`src/rtl/fetch_queue_path.sv`:
```
// Fetch stage: owns the PC, fetches over an imem req/ack handshake and buffers
// fetched words in a small FIFO so decode stalls do not stall fetch.
module fetch_queue_path #(
    parameter int unsigned     XLEN     = 32,
    parameter int unsigned     QDEPTH   = 4,
    parameter logic [XLEN-1:0] RESET_PC = '0
) (
    input  logic            clk_i,
    input  logic            reset_i,
    output logic            imem_req_o,
    output logic [XLEN-1:0] imem_addr_o,
    input  logic [XLEN-1:0] imem_data_i,
    input  logic            imem_ack_i,
    input  logic [XLEN-1:0] pc_br_d_i,
    input  logic [XLEN-1:0] pc_jmp_d_i,
    input  logic            pc_src_d_i,
    input  logic            jmp_i,
    input  logic            take_f_i,
    output logic            valid_f_o,
    output logic [XLEN-1:0] inst_f_o,
    output logic [XLEN-1:0] pc_plus4_f_o
);

    localparam int unsigned PtrW = (QDEPTH > 1) ? $clog2(QDEPTH) : 1;
    localparam int unsigned CntW = $clog2(QDEPTH + 1);

    logic [XLEN-1:0] fetch_pc_q, fetch_pc_d;
    logic [PtrW-1:0] head_q, head_d;
    logic [PtrW-1:0] tail_q, tail_d;
    logic [CntW-1:0] count_q, count_d;

    logic [XLEN-1:0] inst_mem_q [QDEPTH];
    logic [XLEN-1:0] pc4_mem_q  [QDEPTH];

    logic            redirect;
    logic [XLEN-1:0] target;
    logic [XLEN-1:0] target_raw;
    logic [XLEN-1:0] pc_plus4;
    logic            full;
    logic            push;
    logic            pop;

    always_comb begin
        redirect   = jmp_i | pc_src_d_i;
        target_raw = jmp_i ? pc_jmp_d_i : pc_br_d_i;
        target     = {target_raw[XLEN-1:2], 2'b00};
        pc_plus4   = fetch_pc_q + XLEN'(4);
        full       = (count_q == CntW'(QDEPTH));

        // Request is independent of ack, so an ack while full or redirecting is dropped.
        imem_req_o  = !reset_i && !full && !redirect;
        imem_addr_o = fetch_pc_q;
        push        = imem_req_o && imem_ack_i;

        valid_f_o    = !reset_i && (count_q != '0);
        pop          = take_f_i && valid_f_o && !redirect;
        inst_f_o     = valid_f_o ? inst_mem_q[head_q] : '0;
        pc_plus4_f_o = valid_f_o ? pc4_mem_q[head_q]  : '0;
    end

    always_comb begin
        fetch_pc_d = fetch_pc_q;
        head_d     = head_q;
        tail_d     = tail_q;
        count_d    = count_q;
        if (redirect) begin
            fetch_pc_d = target;
            head_d     = '0;
            tail_d     = '0;
            count_d    = '0;
        end else begin
            if (push) begin
                tail_d     = tail_q + PtrW'(1);
                fetch_pc_d = pc_plus4;
            end
            if (pop) begin
                head_d = head_q + PtrW'(1);
            end
            unique case ({push, pop})
                2'b10:   count_d = count_q + CntW'(1);
                2'b01:   count_d = count_q - CntW'(1);
                default: count_d = count_q;
            endcase
        end
    end

    always_ff @(posedge clk_i) begin
        if (reset_i) begin
            fetch_pc_q <= RESET_PC;
            head_q     <= '0;
            tail_q     <= '0;
            count_q    <= '0;
        end else begin
            fetch_pc_q <= fetch_pc_d;
            head_q     <= head_d;
            tail_q     <= tail_d;
            count_q    <= count_d;
        end
    end

    // Storage needs no reset: entries are only visible through count_q.
    always_ff @(posedge clk_i) begin
        if (push) begin
            inst_mem_q[tail_q] <= imem_data_i;
            pc4_mem_q[tail_q]  <= pc_plus4;
        end
    end

endmodule

```
`config.mk`:
```
export PLATFORM = ihp-sg13g2
export DESIGN_NAME = fetch_queue_path
export DESIGN_NICKNAME = d
export VERILOG_FILES = /design/src/rtl/fetch_queue_path.sv
export SDC_FILE = /design/constraint.sdc
export NUM_CORES = 1
export LEC_CHECK = 0
export ABC_CLOCK_PERIOD_IN_PS = 1270
export BUFFER_PORTS_ARGS = -buffer_cell sg13g2_buf_2
export CAP_MARGIN = 5
export CORE_ASPECT_RATIO = 0.8
export CORE_UTILIZATION = 52
export DETAILED_ROUTE_END_ITERATION = 8
export GPL_ROUTABILITY_DRIVEN = 0
export PLACE_DENSITY = 0.84
export SYNTH_ARGS = -nofsm -noshare
export SYNTH_HDL_FRONTEND = slang
export SYNTH_SLANG_ARGS = --single-unit
```
`constraint.sdc`:
```
create_clock -name clk_i -period 1.27 [get_ports clk_i]
set_input_delay 0.127 -clock clk_i [delete_from_list [all_inputs] [get_ports clk_i]]
set_output_delay 0.127 -clock clk_i [all_outputs]
set_load 0.1 [all_outputs]
```
==> out/results.ini, run 1 <==
[die]
die_h_um=234
die_w_um=283
rows=52
start_util_pct=52.7
core-area_um2=48700
io_pins=200
die-area_um2=66200
tap-cell-count=0

[logic_synthesis]
synth_seq_area_share_pct=54.8
synth_top_flop_cell=dfrbpq_1
synth.area.top_cells=dfrbpq_1, mux4_1, mux2_1
ys_ff_latch=287
yosysMostFrequentCell=dfrbpq_1
synth_warnings=1
synthDistinctLibCells=36
synth_top_area_share_pct=54.8
synthCells=1206
synth_top_cell_by_area=dfrbpq_1
syn-mean-instance-area_um2=21.3
synth_common_cells=dfrbpq_1, o21ai_1, nand2_1
netlist_area_um2=25600

[finish]
area_delta_synth_final_pct=49.8
layout-drive-gt1-share_pct=29.2
antennaDiodeCount=0
nNetsFinal=2035

[sta]
relSlewSlack_pct=88.3
fin_skew_ps=19.0
clock.fmax_mhz=623
period_needed_ps=1610
final.period_utilization_pct=126
layout_setup_ws_ps=-336
slew_viol_final=0
fin_worst_hold_slack_ps=18.8
setup_tns_ps=-52620
drv_fanout=0
tightest_slew_ps=292
finalHoldViolations=0
rsz0062_at_grt=yes
setup_viol=344

[power_and_ir_drop]
sw_frac_of_total_pct=18.1
power_frac_clock_pct=34.7
intPower_w=0.0187
seq_power_share_pct=57.0
p_sw_w=0.00414
vdd_drop_max_mv=18.7
fin_total_pwr_w=0.0228
leakagePower_nw=1120
p_comb_share_pct=8.3
powerDensity_nw_per_um2=595

[global_routing]
grt-ovfl-total=0
antenna_found_initial=0
grt-busiest-layer=Metal2
use_metal2_pct=30.8
grt_first_pass_wirelength_um=93400
grt_pass1_vias=12183
use_metal4_pct=0.328
grt.total_usage_pct=12.1
grtUsagemetal3_pct=18.5
grt_start_max_net_pins=9

[min_path]
holdPathStages=3
hold_path_class=input port to flip-flop

[placement]
port_buffers=191
post-place-ws_ps=-194
dp_hpwl_um=43300

[worst_setup_path]
crit_arrival_ps=1750
rr_worst_depth=8
path_max_fanout=4
end_kind=flip-flop
required_ps=1410
critPathLaunchType=flip-flop
criticalPathCategory=flip-flop to flip-flop

[clocking]
cts_buffer_depth=3
cts_tree=built
cts_max_level=3
root_buffer=buf_8
numCtsBuffers=45
clock_sinks=287
clk_latency_ps=320
clk_pin_slew_worst_paths_ps=30

[drt]
vias_per_cell=6.63
vias=12844
drt_iter0_markers=1016
avgRoutedWirePerCell_um=37.8
ant_nets=0
routed_wirelength_um=73200
dr.pass1.iters=5
remaining_drc_errors=0

[outcome]
status=finished, violations left
failed_checks=negative setup slack

[flow_run]
max-cap-violations=0

power groups by stage:
stage	clock network (W)	registers, W	logic, W
floorplan	0	0.0133	0.000907
global placement	0	0.0131	0.00160
detailed placement	0	0.0131	0.00164
CTS	0.00775	0.0130	0.00168
global route	0.00820	0.0131	0.00199
finish	0.00793	0.0130	0.00189
path summary, 6_finish.rpt:
check | slack [ps] | endpoint | from
setup / recovery | -340 | pc4_mem_q[0][26]$_DFFE_PP_ | imem_addr_o[15]$_SDFFE_PP0P_
hold / removal | 20 | imem_addr_o[6]$_SDFFE_PP0P_ | pc_jmp_d_i[6]
setup reg to reg | -340 | pc4_mem_q[0][26]$_DFFE_PP_ | imem_addr_o[15]$_SDFFE_PP0P_
hold reg to reg | 290 | pc4_mem_q[1][20]$_DFFE_PP_ | pc4_mem_q[1][20]$_DFFE_PP_
worst max-delay path, cell delays in order (launching register included):
cell and delay, ps:
dfrbpq_1 240, nand2_1 140, buf_1 110, nor4_2 270, nand3_1 150, buf_4 120
xor2_1 90, buf_2 120, o21ai_1 180
metrics by stage:
step	cells	utilization, %	area, um^2
floorplan	1495	-	28000
global placement	1821	68.0	33100
detailed placement	1821	68.0	33100
CTS	1899	74.7	36400
global route	1936	78.9	38400
finish	1936	78.9	38400
metal layers:
metal	routed length, um	up-vias
Metal5	132	-
Metal4	6910	19
Metal3	28900	904
Metal2	37300	6181
Metal1	-	5740
layout make-up:
type	instances	area (um^2)
Clock buffer	49	2030
Timing Repair Buffer	497	9410
Inverter	28	152
Multi-Input combinational cell	783	10600
Fill cell	1478	10300
Tie cell	291	2110
Clock inverter	1	5.44
Sequential cell	287	14100
registers in the layout (all words and copies together) (netlist names), named ones only:
| register | cells |
|---|---|
| inst_mem_q | 128 |
| pc4_mem_q | 120 |
| imem_addr_o | 30 |
| count_q | 3 |
| head_q | 2 |
| tail_q | 2 |
kinds of logic (layout without fill, tap and decap cells):
group	count (synthesis)	after routing	synth area share [%]
XOR/XNOR	34	34	1.92
buffers and inverters	134	575	5.24
multiplexers	192	192	18.4
flip-flops	287	287	54.8
other	2	291	0.0566
AO/OA/AOI/OAI	238	238	8.99
AND/OR/NAND/NOR	319	319	10.5
what timing repair did:
item	CTS	global route
setup buffers	31	47
resized for setup	172	190
pin swaps	69	77
endpoints found under the setup margin	174	341
hold endpoints to repair	1	1
hold buffers	1	1
placed cells by master, fill, tap and decap left out, types with 24 or more instances in the layout:
cell / instances
a21oi_1: 25
and2_2: 63
buf_1: 124
buf_16: 156
buf_2: 178
buf_4: 24
buf_8: 62
dfrbpq_1: 264
inv_1: 29
mux2_1: 130
mux4_1: 62
nand2_1: 120
nand2_2: 24
o21ai_1: 157
tiehi: 287
Note: power is estimated with default switching activity, not from simulation.
==> run 2, diff against run 1 <==
==> config.mk (replaced) <==
export PLATFORM = ihp-sg13g2
export DESIGN_NAME = fetch_queue_path
export DESIGN_NICKNAME = d
export VERILOG_FILES = /design/src/rtl/fetch_queue_path.sv
export SDC_FILE = /design/constraint.sdc
export NUM_CORES = 1
export LEC_CHECK = 0
export ABC_CLOCK_PERIOD_IN_PS = 1800
export BUFFER_PORTS_ARGS = -buffer_cell sg13g2_buf_2
export CAP_MARGIN = 5
export CORE_ASPECT_RATIO = 0.8
export CORE_UTILIZATION = 58
export DETAILED_ROUTE_END_ITERATION = 8
export GPL_ROUTABILITY_DRIVEN = 0
export PLACE_DENSITY = 0.81
export SYNTH_ARGS = -nofsm -noshare
export SYNTH_HDL_FRONTEND = slang
export SYNTH_SLANG_ARGS = --single-unit
==> constraint.sdc (replaced) <==
create_clock -name clk_i -period 1.8 [get_ports clk_i]
set_input_delay 0.18 -clock clk_i [delete_from_list [all_inputs] [get_ports clk_i]]
set_output_delay 0.18 -clock clk_i [all_outputs]
set_load 0.1 [all_outputs]
==> run 2 against run 1 <==
Compared with the run above: the run now ends clean; sequential share of layout area is 5.4 points higher; core utilization fell by 2.0 points; clock skew down 11 ps; via count fell by 18%; design area shrank 13%; first-iteration DRC count is 48% lower; combinational power down 43%; die area decreased by 9.0%; non-clock buffer count shrank 148; critical path depth fell by 3; register-to-register slack gained 510 ps; critical path type is now flip-flop to primary output.
==> out/results.ini, run 2 (same netlist as run 1, synthesis figures left out) <==
[worst_setup_path]
cp_num_buf_inv=3  ; unchanged
criticalPathCategory=flip-flop to primary output
cp_top_family=buffers and inverters
reg2reg_slack_ps=170  ; +510 ps
critPathLaunchType=flip-flop
rr_startpoint=imem_addr_o[13]$_SDFFE_PP0P_
cpPeakStageDelay_ps=320  ; +50 ps
reg2reg_to=pc4_mem_q[0][31]$_DFFE_PP_
crit_arrival_ps=1460  ; -290 ps
rr_worst_depth=7  ; -1
required_ps=1620  ; +210 ps
slowest_stage=dfrbpq_1
crit_chain=buf_8 > buf_1 > mux4_1 > and2_1 > buf_2
end_kind=primary output
path_max_fanout=8  ; +4

[drt]
vias_per_cell=5.89  ; -11%
ant_nets=0  ; unchanged
dr.pass1.iters=5  ; unchanged
drt_iter0_markers=525  ; -48%
wl_metal3_um=23800  ; -18%
routed_wirelength_um=51900  ; -29%
wl_metal2_um=26700  ; -28%
wl_metal4_um=1260  ; -82%
vias=10531  ; -18%
avgRoutedWirePerCell_um=29.0  ; -23%
remaining_drc_errors=0  ; unchanged

[sta]
fin_skew_ps=7.73  ; -11.3 ps
finalHoldViolations=0  ; unchanged
period_needed_ps=1640
tightest_slew_ps=341  ; +48.3 ps
setup_viol=0  ; -100%
layout_setup_ws_ps=161  ; +497 ps
relSlewSlack_pct=86.4  ; -1.9 points
slew_viol_final=0  ; unchanged
fin_worst_hold_slack_ps=56.6  ; +37.7 ps
rsz0062_at_grt=no
clock.fmax_mhz=610
drv_fanout=0  ; unchanged
final.period_utilization_pct=91.1
setup_tns_ps=0  ; +52620 ps

[finish]
layout-drive-gt1-share_pct=15.9  ; -13 points
largest_register_ffs=128  ; unchanged
fillers=1651  ; +12%
antennaDiodeCount=0  ; unchanged
final_cell_mix=tiehi, dfrbpq_1, buf_2
nNetsFinal=1887  ; -7.3%
area_delta_synth_final_pct=30.3
finalNonFillerCells=1788  ; -7.6%
final_common_cell=tiehi
regMostFlops=inst_mem_q

[die]
die_h_um=223  ; -4.5%
rows=49  ; -5.8%
start_util_pct=59.0  ; +6.3 points
io_pins=200  ; unchanged
die_w_um=270  ; -4.7%
tap-cell-count=0  ; unchanged
die-area_um2=60200  ; -9.0%
core-area_um2=43500  ; -11%

[outcome]
status=completed

[placement]
post-place-ws_ps=35.9  ; +230 ps
dp_hpwl_um=40200  ; -7.1%
port_buffers=191  ; unchanged
dp_cells=1729  ; -5.1%

[clocking]
cts_buffer_depth=3  ; unchanged
clock_sinks=287  ; unchanged
root_buffer=buf_8
clk_pin_slew_worst_paths_ps=30  ; about the same
numCtsBuffers=45  ; unchanged
clk_latency_ps=310  ; about the same
cts_max_level=3  ; unchanged
cts_hold_buffers=0  ; -1
cts_tree=built

[global_routing]
grt.total_usage_pct=11.3  ; -0.76 points
grt_start_max_net_pins=9  ; unchanged
use_metal2_pct=27.3  ; -3.5 points
antenna_found_initial=0  ; unchanged
grt-ovfl-total=0  ; unchanged
use_metal4_pct=0.234  ; -0.094 points
grt_first_pass_wirelength_um=80400  ; -14%
grt_pass1_vias=11386  ; -6.5%
grt-busiest-layer=Metal2
grtUsagemetal3_pct=18.7  ; +0.12 points

[power_and_ir_drop]
p_comb_share_pct=6.9  ; -1.4 points
p_sw_w=0.00262  ; -37%
seq_power_share_pct=58.4  ; +1.4 points
leakagePower_nw=927  ; -17%
vdd_drop_max_mv=18.0  ; -4.0%
power_frac_clock_pct=34.7  ; about the same
intPower_w=0.0131  ; -30%
sw_frac_of_total_pct=16.7  ; -1.5 points
powerDensity_nw_per_um2=470  ; -21%

[min_path]
hp-start=pc_jmp_d_i[2]
holdPathStages=3  ; unchanged
hold_path_class=input port to flip-flop
whs_endpoint=imem_addr_o[2]$_SDFFE_PP0P_

[flow_run]
max-cap-violations=0  ; unchanged

[run 2: cell types whose count changed in the layout (fill, tap and decap cells not counted), moves of 23 or more]
| cell | before | now |
|---|---|---|
| nand2_2 | 24 | 1 |
| nand2_1 | 120 | 143 |
| and2_2 | 63 | 1 |
| and2_1 | 11 | 73 |
| buf_16 | 156 | 88 |
| buf_8 | 62 | 16 |
[run 2: worst reg2reg max path: stages (launching register included)]
cell and delay [ps]:
dfrbpq_1 270, nand3_1 190, nor3_2 160, and4_1 310, nand4_1 220, xnor2_1 150
buf_2 120, o21ai_1 90
[run 2: per-stage QoR]
step	area (um^2)	power (W)	utilization (%)
6_report	33400	0.0157	76.8
5_1_grt	33400	0.0161	76.8
3_5_place_dp	31300	0.0103	72.0
4_1_cts	33300	0.0157	76.6
3_3_place_gp	31300	0.0103	72.0
2_1_floorplan	27700	0.00998	-
[run 2: worst max-delay path by stage]
stage               cells past startpoint  slack [ps]                         end
finish                                  5         160                 inst_f_o[1]
global route                            7          20                 inst_f_o[9]
CTS                                     7           5                 inst_f_o[2]
detailed placement                      6          40  pc4_mem_q[3][25]$_DFFE_PP_
global placement                        6         120  pc4_mem_q[0][25]$_DFFE_PP_
floorplan                               9          10  pc4_mem_q[0][31]$_DFFE_PP_
[run 2: cell type report]
class | count | area, um^2 | share of cell area [%]
flip-flops and latches | 287 | 14100 | 42.1
multi-input cells | 783 | 10200 | 30.6
repair buffers | 349 | 4820 | 14.4
tie cells | 291 | 2110 | 6.32
clock buffers | 49 | 2030 | 6.07
inverters | 28 | 152 | 0.456
clock inverters | 1 | 5.44 | 0.0163
[run 2: layer usage]
layer / share of wire [%] / up-vias
Metal5: 0.26 / -
Metal3: 46 / 230
Metal2: 51 / 4838
Metal1: - / 5449
Metal4: 2.4 / 14
[run 2: power groups by stage]
stage	sequential (W)	combinational (W)	clock (W)
after floorplan	0.00935	0.000636	0
after global placement	0.00923	0.00102	0
after detailed placement	0.00924	0.00105	0
after CTS	0.00918	0.00106	0.00545
after global routing	0.00920	0.00116	0.00570
final	0.00918	0.00108	0.00545
[run 2: what timing repair did]
| action | 4_1_cts | 5_1_grt |
|---|---|---|
| gates resized for setup | 1 | 7 |
| pin swaps | 0 | 5 |
| cloned | 0 | 0 |
| setup buffers | 0 | 9 |
| setup endpoints to repair | 7 | 83 |
==> run 3, diff against run 2 <==
--- a/config.mk
+++ b/config.mk
@@ -9,10 +9,11 @@
 export BUFFER_PORTS_ARGS = -buffer_cell sg13g2_buf_2
 export CAP_MARGIN = 5
 export CORE_ASPECT_RATIO = 0.8
-export CORE_UTILIZATION = 58
+export CORE_UTILIZATION = 59
+export CTS_BUF_LIST = sg13g2_buf_8
 export DETAILED_ROUTE_END_ITERATION = 8
 export GPL_ROUTABILITY_DRIVEN = 0
-export PLACE_DENSITY = 0.81
+export PLACE_DENSITY = 0.83
 export SYNTH_ARGS = -nofsm -noshare
 export SYNTH_HDL_FRONTEND = slang
 export SYNTH_SLANG_ARGS = --single-unit
==> constraint.sdc (replaced) <==
create_clock -name clk_i -period 1.8 [get_ports clk_i]
set_input_delay 0.09 -clock clk_i [delete_from_list [all_inputs] [get_ports clk_i]]
set_output_delay 0.09 -clock clk_i [all_outputs]
set_load 0.1 [all_outputs]
==> run 3 against run 2 <==
Compared with the run above: register-to-register slack worse by 40 ps; largest power group unchanged; cell count is 0.89% higher; clock skew is 1.3 ps higher; core utilization is 1.4 points lower; fmax is 1.6% lower; count of clock-buffer cells in the layout stayed put; via count is 0.46% lower.
==> out/results.ini, run 3 (same netlist as run 1, synthesis figures left out) <==
[global_routing]
grt.total_usage_pct=11.0  ; -0.31 points
grt_pass1_vias=11153  ; -2.0%
grt-ovfl-total=0  ; unchanged
grt_first_pass_wirelength_um=77900  ; -3.1%
antenna_found_initial=0  ; unchanged
grt_start_max_net_pins=9  ; unchanged

[flow_run]
max-cap-violations=0  ; unchanged

[drt]
ant_nets=0  ; unchanged
drt_iter0_markers=479  ; -8.8%
vias_per_cell=5.81  ; -1.3%
avgRoutedWirePerCell_um=28.3  ; -2.6%
vias=10483  ; -0.46%
routed_wirelength_um=51000  ; -1.7%
dr.pass1.iters=5  ; unchanged
remaining_drc_errors=0  ; unchanged

[sta]
rsz0062_at_grt=no
relSlewSlack_pct=86.5  ; +0.12 points
finalHoldViolations=0  ; unchanged
drv_fanout=0  ; unchanged
slew_viol_final=0  ; unchanged
final.period_utilization_pct=92.5  ; +1.5 points
tightest_slew_ps=338  ; -2.96 ps
fin_skew_ps=9.07  ; +1.34 ps
period_needed_ps=1670  ; +26.3 ps
clock.fmax_mhz=600  ; -1.6%
setup_tns_ps=0  ; unchanged
setup_viol=0  ; unchanged

[finish]
final_cell_area_um2=31900  ; -4.6%
seq_area_um2=14100  ; about the same
fillers=1700  ; +3.0%
antennaDiodeCount=0  ; unchanged
nNetsFinal=1903  ; +0.85%
multi_input_area_um2=10200  ; about the same
layout-drive-gt1-share_pct=16.1  ; +0.25 points
finalNonFillerCells=1804  ; +0.89%
final_cell_mix=dfrbpq_1, tiehi, buf_2
final_util_pct=75.4  ; -1.4 points
area_delta_synth_final_pct=24.3
largest_register_ffs=128  ; unchanged
regMostFlops=inst_mem_q

[power_and_ir_drop]
powerDensity_nw_per_um2=435  ; -7.4%
p_sw_w=0.00235  ; -10%
power_frac_clock_pct=25.9  ; -8.8 points
p_comb_share_pct=8.0  ; +1.1 points
intPower_w=0.0115  ; -12%
fin_total_pwr_w=0.0139  ; -12%
vdd_drop_max_mv=5.76  ; -68%
leakagePower_nw=882  ; -4.8%
sw_frac_of_total_pct=17.0  ; +0.28 points
seq_power_share_pct=66.1  ; +7.7 points

[clocking]
root_buffer=buf_8
clk_latency_ps=280  ; -30 ps
numCtsBuffers=45  ; unchanged
clk_pin_slew_worst_paths_ps=30  ; about the same
cts_tree=built
cts_buffer_depth=3  ; unchanged
clock_sinks=287  ; unchanged
cts_max_level=3  ; unchanged

[placement]
place_area_um2=30200  ; -3.3%
dp_cells=1725  ; -0.23%
dp_hpwl_um=39800  ; -0.96%
port_buffers=191  ; unchanged

[worst_setup_path]
critPathLaunchType=flip-flop
end_kind=flip-flop
crit_arrival_ps=1810  ; +350 ps
required_ps=1950  ; +330 ps
path_max_fanout=7  ; -1
criticalPathCategory=flip-flop to flip-flop

[die]
die-area_um2=59400  ; -1.5%
die_w_um=268  ; -0.74%
rows=48  ; -2.0%
die_h_um=221  ; -0.72%
io_pins=200  ; unchanged
start_util_pct=60.7  ; +1.7 points
tap-cell-count=0  ; unchanged
core-area_um2=42200  ; -2.8%

[min_path]
hold_path_class=input port to flip-flop

[outcome]
status=completed

==> run 3: cell types whose count changed in the layout (fill, tap and decap cells not counted), moves of 4 or more <==
| cell | before | now |
|---|---|---|
| buf_16 | 88 | 19 |
| buf_8 | 16 | 56 |
| buf_4 | 7 | 11 |
| buf_2 | 164 | 197 |
| buf_1 | 123 | 107 |
| dlygate4sd3_1 | 0 | 24 |
==> run 3: worst paths after layout <==
check	from	to	slack [ps]	depth (start not counted)
hold / removal	imem_data_i[19]	inst_mem_q[1][19]$_DFFE_PP_	20	2
setup reg to reg	imem_addr_o[3]$_SDFFE_PP0P_	pc4_mem_q[2][31]$_DFFE_PP_	130	7
setup / recovery	imem_addr_o[3]$_SDFFE_PP0P_	pc4_mem_q[2][31]$_DFFE_PP_	130	7
hold reg to reg	pc4_mem_q[1][10]$_DFFE_PP_	pc4_mem_q[1][10]$_DFFE_PP_	280	2
==> run 3: worst max-delay path, cell delays in order (launching register included) <==
cell      delay (ps)
dfrbpq_1         240
nand4_1          130
buf_4            110
nor3_2           150
and4_1           300
nand4_1          220
xnor2_1          240
o21ai_1          130
==> run 3: per-stage QoR <==
stage               setup WS, ps  hold slack, ps
floorplan                   9.62             200
global placement             140             270
detailed placement          83.3             272
CTS                         46.0           0.667
global route                20.5           0.527
finish                       135            24.4
==> run 3: routing by layer <==
| metal | up-vias | global-route usage (%) | wire [um] |
|---|---|---|---|
| Metal1 | 5463 | - | - |
| Metal2 | 4794 | 26.5 | 26400 |
| Metal5 | - | 0 | 35 |
| Metal4 | 4 | 0.178 | 1440 |
| Metal3 | 222 | 18.4 | 23100 |
==> run 3: layout make-up <==
type                            count  area share, %
Clock inverter                      1         0.0171
Timing Repair Buffer              365           13.0
Tie cell                          291           6.63
Clock buffer                       49           3.63
Multi-Input combinational cell    783           32.1
Sequential cell                   287           44.1
Inverter                           28          0.478
==> run 3: power groups by stage <==
| stage | Sequential [W] | Clock (W) | Combinational (W) |
|---|---|---|---|
| 2_1_floorplan | 0.00935 | 0 | 0.000636 |
| 3_3_place_gp | 0.00922 | 0 | 0.00102 |
| 3_5_place_dp | 0.00925 | 0 | 0.00105 |
| 4_1_cts | 0.00916 | 0.00360 | 0.00106 |
| 5_1_grt | 0.00918 | 0.00384 | 0.00119 |
| 6_report | 0.00916 | 0.00360 | 0.00111 |
==> run 3: what timing repair did <==
action | CTS | global route
setup buffers | 0 | 5
resized for setup | 0 | 5
hold endpoints to repair | 13 | 34
setup endpoints to repair | 0 | 34
hold buffers | 9 | 15
